==> src/rtl/muldiv_sequencer.sv <==
// RV32M multiply/divide sequencer: single-cycle registered multiply, 32-cycle restoring divide.
// Stalls EX through Md_busy, pulses Md_done for one cycle, and aborts on Flush.
module muldiv_sequencer #(
  parameter int XLEN = 32
) (
  input  logic            clk,
  input  logic            rst,
  input  logic            Md_start,
  input  logic [2:0]      Md_op,
  input  logic [XLEN-1:0] Rs1_data,
  input  logic [XLEN-1:0] Rs2_data,
  input  logic            Flush,
  output logic            Md_busy,
  output logic            Md_done,
  output logic [XLEN-1:0] Md_result
);

  typedef enum logic [2:0] {S_IDLE, S_MUL, S_DIV, S_FIXUP, S_DONE} state_t;

  localparam logic [XLEN-1:0] INT_MIN  = {1'b1, {(XLEN-1){1'b0}}};
  localparam logic [XLEN-1:0] ALL_ONES = '1;
  localparam logic [5:0]      LAST_IT  = 6'(XLEN - 1);

  state_t          state_q, state_d;
  logic [2:0]      op_q, op_d;
  logic [XLEN-1:0] rs1_q, rs1_d;
  logic [XLEN-1:0] rs2_q, rs2_d;
  logic [XLEN-1:0] rem_q, rem_d;
  logic [XLEN-1:0] quo_q, quo_d;
  logic [XLEN-1:0] dvs_q, dvs_d;
  logic [5:0]      cnt_q, cnt_d;
  logic [XLEN-1:0] result_q, result_d;

  // Accept-time decode, on the raw inputs
  logic            in_signed, in_div_zero, in_ovf;
  logic [XLEN-1:0] in_rs1_mag, in_rs2_mag;

  // Multiply datapath
  logic              mul_a_sx, mul_b_sx;
  logic [XLEN:0]     mul_a, mul_b;
  logic [2*XLEN+1:0] mul_prod;

  // Divide step and sign fixup
  logic [XLEN:0]   rem_sh, trial;
  logic            step_ok;
  logic            fix_signed;
  logic [XLEN-1:0] quo_fix, rem_fix;

  always_comb begin
    in_signed   = ~Md_op[0];
    in_div_zero = (Rs2_data == '0);
    in_ovf      = in_signed && (Rs1_data == INT_MIN) && (Rs2_data == ALL_ONES);
    in_rs1_mag  = (in_signed && Rs1_data[XLEN-1]) ? -Rs1_data : Rs1_data;
    in_rs2_mag  = (in_signed && Rs2_data[XLEN-1]) ? -Rs2_data : Rs2_data;

    mul_a_sx = ((op_q == 3'b001) || (op_q == 3'b010)) && rs1_q[XLEN-1];
    mul_b_sx = (op_q == 3'b001) && rs2_q[XLEN-1];
    mul_a    = {mul_a_sx, rs1_q};
    mul_b    = {mul_b_sx, rs2_q};
    // Sign-extend both 33-bit operands to full width so a plain product gives the signed result
    mul_prod = {{(XLEN+1){mul_a[XLEN]}}, mul_a} * {{(XLEN+1){mul_b[XLEN]}}, mul_b};

    rem_sh  = {rem_q, quo_q[XLEN-1]};
    trial   = rem_sh - {1'b0, dvs_q};
    step_ok = ~trial[XLEN];

    fix_signed = ~op_q[0];
    quo_fix    = (fix_signed && (rs1_q[XLEN-1] ^ rs2_q[XLEN-1])) ? -quo_q : quo_q;
    rem_fix    = (fix_signed && rs1_q[XLEN-1]) ? -rem_q : rem_q;
  end

  always_comb begin
    state_d  = state_q;
    op_d     = op_q;
    rs1_d    = rs1_q;
    rs2_d    = rs2_q;
    rem_d    = rem_q;
    quo_d    = quo_q;
    dvs_d    = dvs_q;
    cnt_d    = cnt_q;
    result_d = result_q;

    if (Flush) begin
      state_d = S_IDLE;
    end else begin
      unique case (state_q)
        S_IDLE: begin
          if (Md_start) begin
            op_d  = Md_op;
            rs1_d = Rs1_data;
            rs2_d = Rs2_data;
            cnt_d = '0;
            if (!Md_op[2]) begin
              state_d = S_MUL;
            end else if (in_div_zero) begin
              result_d = Md_op[1] ? Rs1_data : ALL_ONES;
              state_d  = S_DONE;
            end else if (in_ovf) begin
              result_d = Md_op[1] ? '0 : INT_MIN;
              state_d  = S_DONE;
            end else begin
              rem_d   = '0;
              quo_d   = in_rs1_mag;
              dvs_d   = in_rs2_mag;
              state_d = S_DIV;
            end
          end
        end
        S_MUL: begin
          result_d = (op_q == 3'b000) ? mul_prod[XLEN-1:0] : mul_prod[2*XLEN-1:XLEN];
          state_d  = S_DONE;
        end
        S_DIV: begin
          rem_d = step_ok ? trial[XLEN-1:0] : rem_sh[XLEN-1:0];
          quo_d = {quo_q[XLEN-2:0], step_ok};
          cnt_d = cnt_q + 6'd1;
          if (cnt_q == LAST_IT) state_d = S_FIXUP;
        end
        S_FIXUP: begin
          result_d = op_q[1] ? rem_fix : quo_fix;
          state_d  = S_DONE;
        end
        S_DONE: begin
          state_d = S_IDLE;
        end
        default: begin
          state_d = S_IDLE;
        end
      endcase
    end
  end

  always_ff @(posedge clk or posedge rst) begin
    if (rst) begin
      state_q  <= S_IDLE;
      op_q     <= '0;
      rs1_q    <= '0;
      rs2_q    <= '0;
      rem_q    <= '0;
      quo_q    <= '0;
      dvs_q    <= '0;
      cnt_q    <= '0;
      result_q <= '0;
    end else begin
      state_q  <= state_d;
      op_q     <= op_d;
      rs1_q    <= rs1_d;
      rs2_q    <= rs2_d;
      rem_q    <= rem_d;
      quo_q    <= quo_d;
      dvs_q    <= dvs_d;
      cnt_q    <= cnt_d;
      result_q <= result_d;
    end
  end

  assign Md_busy   = ((state_q == S_IDLE) && Md_start && !Flush) ||
                     (state_q == S_MUL) || (state_q == S_DIV) || (state_q == S_FIXUP);
  // A flush arriving in DONE cancels the writeback as well
  assign Md_done   = (state_q == S_DONE) && !Flush;
  assign Md_result = result_q;

endmodule

==> config.mk <==
export PLATFORM = ihp-sg13g2
export DESIGN_NAME = muldiv_sequencer
export DESIGN_NICKNAME = d
export VERILOG_FILES = /design/src/rtl/muldiv_sequencer.sv
export SDC_FILE = /design/constraint.sdc
export NUM_CORES = 2
export LEC_CHECK = 0
export ABC_AREA = 1
export BUFFER_PORTS_ARGS = -buffer_cell sg13g2_buf_2
export CAP_MARGIN = 15
export CORE_UTILIZATION = 65
export CTS_BUF_LIST = sg13g2_buf_2
export CTS_CLUSTER_SIZE = 4
export DETAILED_ROUTE_END_ITERATION = 8
export PLACE_DENSITY = 0.83
export SLEW_MARGIN = 20
export SYNTH_ARGS = -nofsm -noshare
export SYNTH_HDL_FRONTEND = slang
export SYNTH_SLANG_ARGS = --single-unit
==> constraint.sdc <==
create_clock -name clk -period 6.3 [get_ports clk]
set_input_delay 0.945 -clock clk [delete_from_list [all_inputs] [get_ports clk]]
set_output_delay 0.945 -clock clk [all_outputs]
set_load 0.01 [all_outputs]
==> ihp-sg13g2_excerpts/config.mk <==
# From ihp-sg13g2/config.mk (excerpt)
# A value set with ?= is a default, which the design's own settings replace.
export DONT_USE_CELLS += \
sg13g2_lgcp_1 \
sg13g2_sighold \
sg13g2_slgcp_1 \
sg13g2_dfrbp_2
export IO_PLACER_V ?= Metal2
export IO_PLACER_H ?= Metal3
export CORE_MARGIN ?= 17.5
export PLACE_DENSITY ?= 0.65
export MIN_ROUTING_LAYER    ?= Metal2
export MAX_ROUTING_LAYER    ?= Metal5
==> ihp-sg13g2_excerpts/tech.lef <==
# From ihp-sg13g2/lef/sg13g2_tech.lef (excerpt)
LAYER Metal1
  TYPE ROUTING ;
  DIRECTION HORIZONTAL ;
  PITCH 0.42 ;
  WIDTH 0.16 ;
END Metal1
LAYER Metal2
  TYPE ROUTING ;
  DIRECTION VERTICAL ;
  PITCH 0.48 ;
  WIDTH 0.20 ;
END Metal2
LAYER Metal3
  TYPE ROUTING ;
  DIRECTION HORIZONTAL ;
  PITCH 0.42 ;
  WIDTH 0.20 ;
END Metal3
LAYER Metal4
  TYPE ROUTING ;
  DIRECTION VERTICAL ;
  PITCH 0.48 ;
  WIDTH 0.20 ;
END Metal4
LAYER Metal5
  TYPE ROUTING ;
  DIRECTION HORIZONTAL ;
  PITCH 0.42 ;
  WIDTH 0.20 ;
END Metal5
# From ihp-sg13g2/lef/sg13g2_stdcell.lef (excerpt)
SITE CoreSite
  CLASS CORE ;
  SIZE 0.48 BY 3.78 ;
END CoreSite
==> ihp-sg13g2_excerpts/setRC.tcl <==
# From ihp-sg13g2/setRC.tcl (excerpt)
# kohm/um and pF/um, for estimates until the routed wires are extracted.
set_layer_rc -layer Metal2 -resistance 2.53519E-03 -capacitance 1.69121E-04
set_layer_rc -layer Metal3 -resistance 1.54329E-03 -capacitance 1.82832E-04
set_layer_rc -layer Metal4 -resistance 6.31424E-04 -capacitance 1.66454E-04
set_layer_rc -layer Metal5 -resistance 6.84051E-04 -capacitance 8.57431E-05
set_wire_rc -signal -resistance 2.07259E-03 -capacitance 1.73072E-04
set_wire_rc -clock -resistance 2.48603E-03 -capacitance 1.44812E-04
==> ihp-sg13g2_excerpts/cells.lib <==
/* An excerpt, not the whole library; the values are those that the flow read. It holds, for a
   selection of cell families, the type with the most total area after synthesis. Some cells of the
   worst setup path after layout are included. Some of that path's arcs have their delay table, with
   only the index points near the path's slews and loads. The other tables are samples, cut to their
   first index points. Other cells, attributes and tables are omitted. */
/* ihp-sg13g2/lib/sg13g2_stdcell_typ_1p20V_25C.lib */
library (sg13g2_stdcell_typ_1p20V_25C) {
  delay_model : table_lookup;
  capacitive_load_unit (1,pf);
  leakage_power_unit : "1pW";
  time_unit : "1ns";
  voltage_unit : "1V";
  nom_temperature : 25;
  nom_voltage : 1.2;
  operating_conditions (sg13g2_stdcell_typ_1p20V_25C) {
    process : 1;
    temperature : 25;
    voltage : 1.2;
  }
  power_lut_template (POWER_7x7ds1) {
    variable_1 : input_transition_time;
    variable_2 : total_output_net_capacitance;
  }
  lu_table_template (TIMING_DELAY_7x7ds1) {
    variable_1 : input_net_transition;
    variable_2 : total_output_net_capacitance;
  }
  cell (sg13g2_a21oi_1) {
    area : 9.072;
    cell_leakage_power : 114.477;
    pin (Y) {
      direction : "output";
      function : "!((A1*A2)+B1)";
      timing () {
        related_pin : "A1";
        timing_sense : negative_unate;
        timing_type : combinational;
        cell_fall (TIMING_DELAY_7x7ds1) {
          index_1 ("0.0186, 0.0966, 0.174, 0.3294");
          index_2 ("0.001, 0.0234");
          values ( \
            "0.0394872, 0.134277", \
            "0.0686326, 0.176287", \
            "0.0868663, 0.213236", \
            "0.112125, 0.271752" \
          );
        }
      }
    }
    pin (A1) {
      direction : "input";
      capacitance : 0.00301392;
      rise_capacitance : 0.00298592;
      fall_capacitance : 0.00304192;
    }
    pin (A2) {
      direction : "input";
      capacitance : 0.00304949;
      rise_capacitance : 0.00309582;
      fall_capacitance : 0.00300316;
    }
    pin (B1) {
      direction : "input";
      capacitance : 0.00287829;
      rise_capacitance : 0.0029488;
      fall_capacitance : 0.00280779;
    }
  }
  cell (sg13g2_buf_1) {
    area : 7.2576;
    pin (X) {
      direction : "output";
      function : "A";
      timing () {
        related_pin : "A";
        timing_sense : positive_unate;
        timing_type : combinational;
        cell_rise (TIMING_DELAY_7x7ds1) {
          index_1 ("0.0966, 0.174");
          index_2 ("0.039, 0.0648, 0.108");
          values ( \
            "0.192875, 0.26469, 0.385024", \
            "0.214343, 0.286279, 0.406452" \
          );
        }
      }
    }
    pin (A) {
      direction : "input";
      capacitance : 0.00226339;
      rise_capacitance : 0.00229273;
      fall_capacitance : 0.00223405;
    }
  }
  cell (sg13g2_dfrbpq_1) {
    area : 48.9888;
    cell_leakage_power : 510.516;
    pin (Q) {
      direction : "output";
      function : "IQ";
    }
    pin (CLK) {
      direction : "input";
      capacitance : 0.00276968;
      rise_capacitance : 0.00296935;
      fall_capacitance : 0.00253673;
    }
    pin (D) {
      direction : "input";
      capacitance : 0.00141962;
      rise_capacitance : 0.00140953;
      fall_capacitance : 0.00142972;
    }
    pin (RESET_B) {
      direction : "input";
      capacitance : 0.00508666;
      rise_capacitance : 0.00509659;
      fall_capacitance : 0.00507838;
    }
    ff (IQ,IQN) {
      clear : "RESET_B'";
      clocked_on : "CLK";
      next_state : "D";
    }
  }
  cell (sg13g2_dfrbpq_2) {
    area : 50.8032;
    pin (Q) {
      direction : "output";
      function : "IQ";
      timing () {
        related_pin : "CLK";
        timing_sense : non_unate;
        timing_type : rising_edge;
        cell_rise (TIMING_DELAY_7x7ds1) {
          index_1 ("0.0186, 0.0966");
          index_2 ("0.0468, 0.078");
          values ( \
            "0.239245, 0.282804", \
            "0.276785, 0.320311" \
          );
        }
      }
    }
    pin (CLK) {
      direction : "input";
      capacitance : 0.00277906;
      rise_capacitance : 0.00297907;
      fall_capacitance : 0.00254571;
    }
    pin (D) {
      direction : "input";
      capacitance : 0.00142328;
      rise_capacitance : 0.00141333;
      fall_capacitance : 0.00143324;
    }
    pin (RESET_B) {
      direction : "input";
      capacitance : 0.00513072;
      rise_capacitance : 0.00514108;
      fall_capacitance : 0.00512209;
    }
    ff (IQ,IQN) {
      clear : "RESET_B'";
      clocked_on : "CLK";
      next_state : "D";
    }
  }
  cell (sg13g2_nand2_1) {
    area : 7.2576;
    cell_leakage_power : 81.2456;
    pin (Y) {
      direction : "output";
      function : "!(A*B)";
      timing () {
        related_pin : "A";
        timing_sense : negative_unate;
        timing_type : combinational;
        cell_fall (TIMING_DELAY_7x7ds1) {
          index_1 ("0.0186, 0.0966, 0.174");
          index_2 ("0.001, 0.0234");
          values ( \
            "0.0301493, 0.124142", \
            "0.0529312, 0.165599", \
            "0.0657727, 0.201198" \
          );
        }
      }
      timing () {
        related_pin : "B";
        timing_sense : negative_unate;
        timing_type : combinational;
        cell_fall (TIMING_DELAY_7x7ds1) {
          index_1 ("0.174, 0.3294, 0.6408");
          index_2 ("0.001, 0.0234");
          values ( \
            "0.0739712, 0.196359", \
            "0.0923331, 0.247586", \
            "0.116725, 0.327295" \
          );
        }
      }
    }
    pin (A) {
      direction : "input";
      capacitance : 0.00288593;
      rise_capacitance : 0.00292764;
      fall_capacitance : 0.00284422;
    }
    pin (B) {
      direction : "input";
      capacitance : 0.00297812;
      rise_capacitance : 0.00309603;
      fall_capacitance : 0.0028602;
    }
  }
  cell (sg13g2_xor2_1) {
    area : 14.5152;
    cell_leakage_power : 184.817;
    pin (X) {
      direction : "output";
      function : "(A^B)";
      timing () {
        related_pin : "A";
        timing_sense : non_unate;
        timing_type : combinational;
        cell_rise (TIMING_DELAY_7x7ds1) {
          index_1 ("0.0966, 0.174");
          index_2 ("0.001, 0.0234, 0.039");
          values ( \
            "0.0873396, 0.223767, 0.314427", \
            "0.10485, 0.25163, 0.343049" \
          );
        }
      }
      internal_power () {
        related_pin : "B";
        rise_power (POWER_7x7ds1) {
          index_1 ("0.0186, 0.0966");
          index_2 ("0.001, 0.0234, 0.039");
          values ( \
            "0.00742155, 0.00698425, 0.00675817", \
            "0.00669373, 0.00663575, 0.00648968" \
          );
        }
      }
    }
    pin (A) {
      direction : "input";
      capacitance : 0.00574527;
      rise_capacitance : 0.00581365;
      fall_capacitance : 0.00567688;
    }
    pin (B) {
      direction : "input";
      capacitance : 0.00513561;
      rise_capacitance : 0.00521677;
      fall_capacitance : 0.00505445;
    }
  }
}
Cells and area after synthesis, for the excerpt's cell types --
Cells by type:
- xor2_1 | number 1255, area 18216.6 um2
- nand2_1 | number 1714, area 12439.5 um2
- dfrbpq_1 | number 204, area 9993.7 um2
- a21oi_1 | number 802, area 7275.7 um2
- buf_1 | number 247, area 1792.6 um2
- types not in the excerpt (32) | number 5765, area 58241.2 um2
- total | number 9987, area 107959.4 um2

Worst setup path after layout, arc by arc --
Loads are pin plus wire capacitance. Wire resistance can move a delay away from a plain table lookup.
Start of the path: path type register to register, clock arrival at the launching flip-flop 0.4495 ns
Arcs:
- dfrbpq_2 | timing arc CLK -> Q, edges rise -> rise, wire delay to the input 0.0000 ns, slew at the input 0.0502 ns, load 0.0695 pF, cell delay 0.2837 ns
- buf_2 | timing arc A -> X, edges rise -> rise, wire delay to the input 0.0011 ns, slew at the input 0.1469 ns, load 0.0695 pF, cell delay 0.2112 ns
- buf_1 | timing arc A -> X, edges rise -> rise, wire delay to the input 0.0014 ns, slew at the input 0.1477 ns, load 0.0585 pF, cell delay 0.2592 ns
- nand2_1 | timing arc B -> Y, edges rise -> fall, wire delay to the input 0.0037 ns, slew at the input 0.2430 ns, load 0.0114 pF, cell delay 0.1457 ns
- xor2_1 | timing arc A -> X, edges fall -> rise, wire delay to the input 0.0001 ns, slew at the input 0.1012 ns, load 0.0093 pF, cell delay 0.1394 ns
- xor2_1 | timing arc B -> X, edges rise -> rise, wire delay to the input 0.0001 ns, slew at the input 0.1051 ns, load 0.0097 pF, cell delay 0.1591 ns
- xor2_1 | timing arc B -> X, edges rise -> rise, wire delay to the input 0.0000 ns, slew at the input 0.1065 ns, load 0.0111 pF, cell delay 0.1678 ns
- a21oi_1 | timing arc A1 -> Y, edges rise -> fall, wire delay to the input 0.0001 ns, slew at the input 0.1227 ns, load 0.0153 pF, cell delay 0.1476 ns
- xnor2_1 | timing arc A -> Y, edges fall -> rise, wire delay to the input 0.0002 ns, slew at the input 0.1175 ns, load 0.0109 pF, cell delay 0.1483 ns
- xnor2_1 | timing arc B -> Y, edges rise -> rise, wire delay to the input 0.0001 ns, slew at the input 0.1295 ns, load 0.0131 pF, cell delay 0.1627 ns
- xor2_1 | timing arc B -> X, edges rise -> rise, wire delay to the input 0.0002 ns, slew at the input 0.1444 ns, load 0.0096 pF, cell delay 0.1694 ns
- xor2_1 | timing arc B -> X, edges rise -> rise, wire delay to the input 0.0001 ns, slew at the input 0.1060 ns, load 0.0110 pF, cell delay 0.1672 ns
- [... 32 more ...]
- nand2_2 | timing arc A -> Y, edges rise -> fall, wire delay to the input 0.0000 ns, slew at the input 0.0413 ns, load 0.0170 pF, cell delay 0.0711 ns
- nand2_2 | timing arc A -> Y, edges fall -> rise, wire delay to the input 0.0002 ns, slew at the input 0.0661 ns, load 0.0065 pF, cell delay 0.0414 ns
- nand2_2 | timing arc A -> Y, edges rise -> fall, wire delay to the input 0.0001 ns, slew at the input 0.0319 ns, load 0.0153 pF, cell delay 0.0638 ns
- nand2_2 | timing arc A -> Y, edges fall -> rise, wire delay to the input 0.0002 ns, slew at the input 0.0601 ns, load 0.0119 pF, cell delay 0.0491 ns
- nand2_2 | timing arc A -> Y, edges rise -> fall, wire delay to the input 0.0001 ns, slew at the input 0.0402 ns, load 0.0101 pF, cell delay 0.0547 ns
- nand2_2 | timing arc A -> Y, edges fall -> rise, wire delay to the input 0.0001 ns, slew at the input 0.0539 ns, load 0.0095 pF, cell delay 0.0432 ns
- nand2_1 | timing arc A -> Y, edges rise -> fall, wire delay to the input 0.0001 ns, slew at the input 0.0363 ns, load 0.0077 pF, cell delay 0.0646 ns
- nand2_2 | timing arc A -> Y, edges fall -> rise, wire delay to the input 0.0001 ns, slew at the input 0.0643 ns, load 0.0042 pF, cell delay 0.0370 ns
- nand3_1 | timing arc A -> Y, edges rise -> fall, wire delay to the input 0.0000 ns, slew at the input 0.0296 ns, load 0.0075 pF, cell delay 0.0874 ns
- nand2_2 | timing arc A -> Y, edges fall -> rise, wire delay to the input 0.0001 ns, slew at the input 0.0926 ns, load 0.0053 pF, cell delay 0.0464 ns
- nand2_1 | timing arc A -> Y, edges rise -> fall, wire delay to the input 0.0001 ns, slew at the input 0.0385 ns, load 0.0036 pF, cell delay 0.0472 ns
- a21oi_1 | timing arc A1 -> Y, edges fall -> rise, wire delay to the input 0.0000 ns, slew at the input 0.0499 ns, load 0.0040 pF, cell delay 0.0751 ns
End of the path: arrival time 6.2327 ns, data required time 6.6550 ns, slack 0.4223 ns

==> results.md <==
* Io pins at between 100 and 150
* Post-Route WL at between 200000 and 300000 microns
* CTS HTree Levels at 3
* DRT Pass-1 Iters at 5
* Cell family with most CP delay: XOR/XNOR gates
* Die footprint at a little under 200000 sq um
* Skew final at roughly 0.094 ns
* Iter 0 DRT Violations at approximately 5.4k
* Total gr overflow at 0
* Count of non-filler cells in the finished layout at a little over 10k
* Rows at about 110
* Post-Synthesis Cells at around 10k
* Final setup viols at 0
* Skew-Pair Late Insertion Delay at between 0.5 and 0.6 ns
* Tapcells at 0
* Vias per cell at about 6.3
* Grt peak-use layer: Metal2
* Clock-pin slew on the worst setup and hold paths at about 0.050 ns
* CP required at 6.66 ns
* Via count at about 64k
* Post-Syn Area per Cell at 10.8 sq um
* Critical Path AT at 6.23 ns
* Synth top area cells: xor2_1 17%, xnor2_1 12%, nand2_1 12%, dfrbpq_1 9.3%, a21oi_1 6.7%
* Filler cells at around 9.3k
* Slew margin rel. at 77.1%
* Final Util at about 64%
* Crit end category: flip-flop
* Max Slew Vio Count at 0
* IO buf count at between 100 and 150
* F_max at approximately 0.17 GHz
* Clock Tree Buf Depth at 3
* Register area share after synthesis at under 10%
* Critical Path Start: rs1_q[8]$_DFFE_PP0P_
* Dpl hpwl at 230000 microns
* Area of the multi-input gates at slightly above 80000 sq um
* Post-route DRC at 0
* First-pass GRT wire length at roughly 400000 microns
* Clock root buffer: buf_2
* Die X-Extent at 443 microns
* Critical path's slowest cell: dfrbpq_2
* Syn Std Cell Area at ~110000 sq um
* # hold bufs at CTS at 0
* Top-area cell type share of the netlist area at approximately 17%
* Measured slew at the worst slew-check pin at about 0.57 ns
* Clock sinks at about 200
* Worst hold path type: flip-flop to flip-flop
* Critical Path Source Type: flip-flop
* Min Clock Period, post-route at about 5.9 ns
* Vias in the first global route at slightly below 60k
* Crit-path max FO at 8
* Die H at roughly 440 microns
* Reg2Reg Capture Point: Md_result[31]$_DFFE_PP0P_
* Max_cap viols at 0
* Metal3 Usage GRT at between 20% and 30%
* Largest net degree at the start of global routing at 9
* CP most frequent cell: nand2_2
* Register area at around 10000 sq um
* Layout Nets at 10.2k
* WS Path Type: flip-flop to flip-flop
* Number of antenna diodes at 0
* Worst flop-to-flop path startpoint: rs1_q[8]$_DFFE_PP0P_
* GR Layer Usage Metal4 at 1.89%
* GR Util Metal2 at between 30% and 40%
* Final GP Congestion at between 0.5 and 0.6
* Core Region at ~160000 sq um
* Wirelength per Cell at approximately 26 microns
* Fin crit share at just over 90%
* Final hold vios at 0
* Synth warn at 1
* Crit path buffers/inverters at 2
* Most area-hungry cell type in the Yosys netlist: xor2_1
* Crit path largest cell delay at approximately 0.28 ns
* Reg2Reg Depth at 55
* Area growth from synthesis to layout at -2.32%
* Share of layout cells above drive strength 1 at under 10%
* R2R Setup Slk at between 0.4 and 0.5 ns
* Outcome: finished clean
* Hold depth at 2
* Synth cell types at 37
* Cells after DPL at 10.0k
* Post-Syn Nets at ~10k
* CTS tree: done
* Global-route usage over all layers at 16.9%
* Worst setup path endpoint: Md_result[31]$_DFFE_PP0P_
* Initial antenna violation count at 2
* Max-fanout violation count at 0
* Num CTS Buffers at between 60 and 70
* Antenna Violating Nets Remaining at 0
* Initial core utilization at 65.6%
* Synth Register Bits at approximately 200
* Number of cells on the critical path at 55
[placed cells by master (no fill, tap or decap), types with 52 or more instances in the layout]
cell type  count
a21o_1       283
a21oi_1      797
a221oi_1      52
a22oi_1       75
and2_1       364
buf_1        450
buf_2        281
dfrbpq_1     178
inv_1       1086
nand2_1     1712
nand2_2      256
nand2b_1     279
nand3_1      346
nor2_1       790
nor2b_1      204
o21ai_1      560
xnor2_1      874
xor2_1      1255
[flip-flops by register name, summed over array words and instances, names as in the netlist]
register,count
op_q,3
rs2_q,32
cnt_q,6
rs1_q,32
Md_result,32
quo_q,32
state_q,3
dvs_q,32
rem_q,32
[layer usage]
| metal | routed length [microns] | share of wire [%] | up-vias |
|---|---|---|---|
| Metal1 | - | - | 31400 |
| Metal2 | 118000 | 44 | 28500 |
| Metal3 | 115000 | 43 | 3717 |
| Metal4 | 31000 | 12 | 165 |
| Metal5 | 2440 | 0.92 | - |
[cell usage after synthesis (all sizes together)]
library cell,n
nand3,346
buf,593
or2,20
nor4,4
inv,1119
or3,1
mux2,11
a21o,283
xnor2,874
a22oi,75
and2,364
xor2,1255
o21ai,560
nand2,1968
a221oi,52
nor3,36
nand2b,296
a21oi,824
nor2,825
and3,2
nand4,17
nor2b,211
dfrbpq,204
nand3b,47
[kinds of logic (layout without fill, tap and decap cells)]
group,Yosys count,in the layout,share of synthesized area [%]
compound gates,1794,1794,16.5
simple gates,4137,4137,31.4
xor+xnor,2129,2129,28.6
mux,11,11,0.185
buf+inv,1712,1889,14.1
flops,204,204,9.26
[metrics by stage]
step | setup TNS, ns | hold WS (ns) | area [sq um] | worst slack, ns
after floorplan | 0 | 0.260 | 108000 | 1.36
after global placement | 0 | 0.269 | 104000 | 0.560
after detailed placement | 0 | 0.280 | 104000 | 0.324
after CTS | 0 | 0.296 | 105000 | 0.326
after global routing | -0.154 | 0.304 | 105000 | -0.0945
final | 0 | 0.297 | 105000 | 0.422
[how the worst min path moves through the flow]
stage / from / endpoint
floorplan: cnt_q[4]$_DFFE_PP0P_ / cnt_q[4]$_DFFE_PP0P_
global placement: cnt_q[4]$_DFFE_PP0P_ / cnt_q[4]$_DFFE_PP0P_
detailed placement: cnt_q[5]$_DFFE_PP0P_ / cnt_q[5]$_DFFE_PP0P_
CTS: cnt_q[5]$_DFFE_PP0P_ / cnt_q[5]$_DFFE_PP0P_
global route: cnt_q[5]$_DFFE_PP0P_ / cnt_q[5]$_DFFE_PP0P_
finish: cnt_q[4]$_DFFE_PP0P_ / cnt_q[4]$_DFFE_PP0P_
[layout make-up]
cell class / instances / share of cell area (%)
Timing Repair Buffer: 696 / 5.45
Clock buffer: 65 / 0.559
Sequential cell: 204 / 9.52
Multi-Input combinational cell: 8071 / 78.5
Clock inverter: 9 / 0.0516
Inverter: 1119 / 5.87
[worst reg2reg max path: cells and delay by family (launching register included)]
kind	cells	stage delay [ns]
xor+xnor	15	2.44
simple gates	34	2.04
compound gates	4	0.54
buf+inv	2	0.47
flops	1	0.28
[timing repair]
item	CTS	global route
gates resized for setup	0	83
setup buffers	0	57
hold endpoints to repair	0	0
endpoints found under the setup margin	0	17
Power is left out: the tool's default activity adds up to more than one toggle a clock period on the data nets, which glitch-free logic cannot reach.
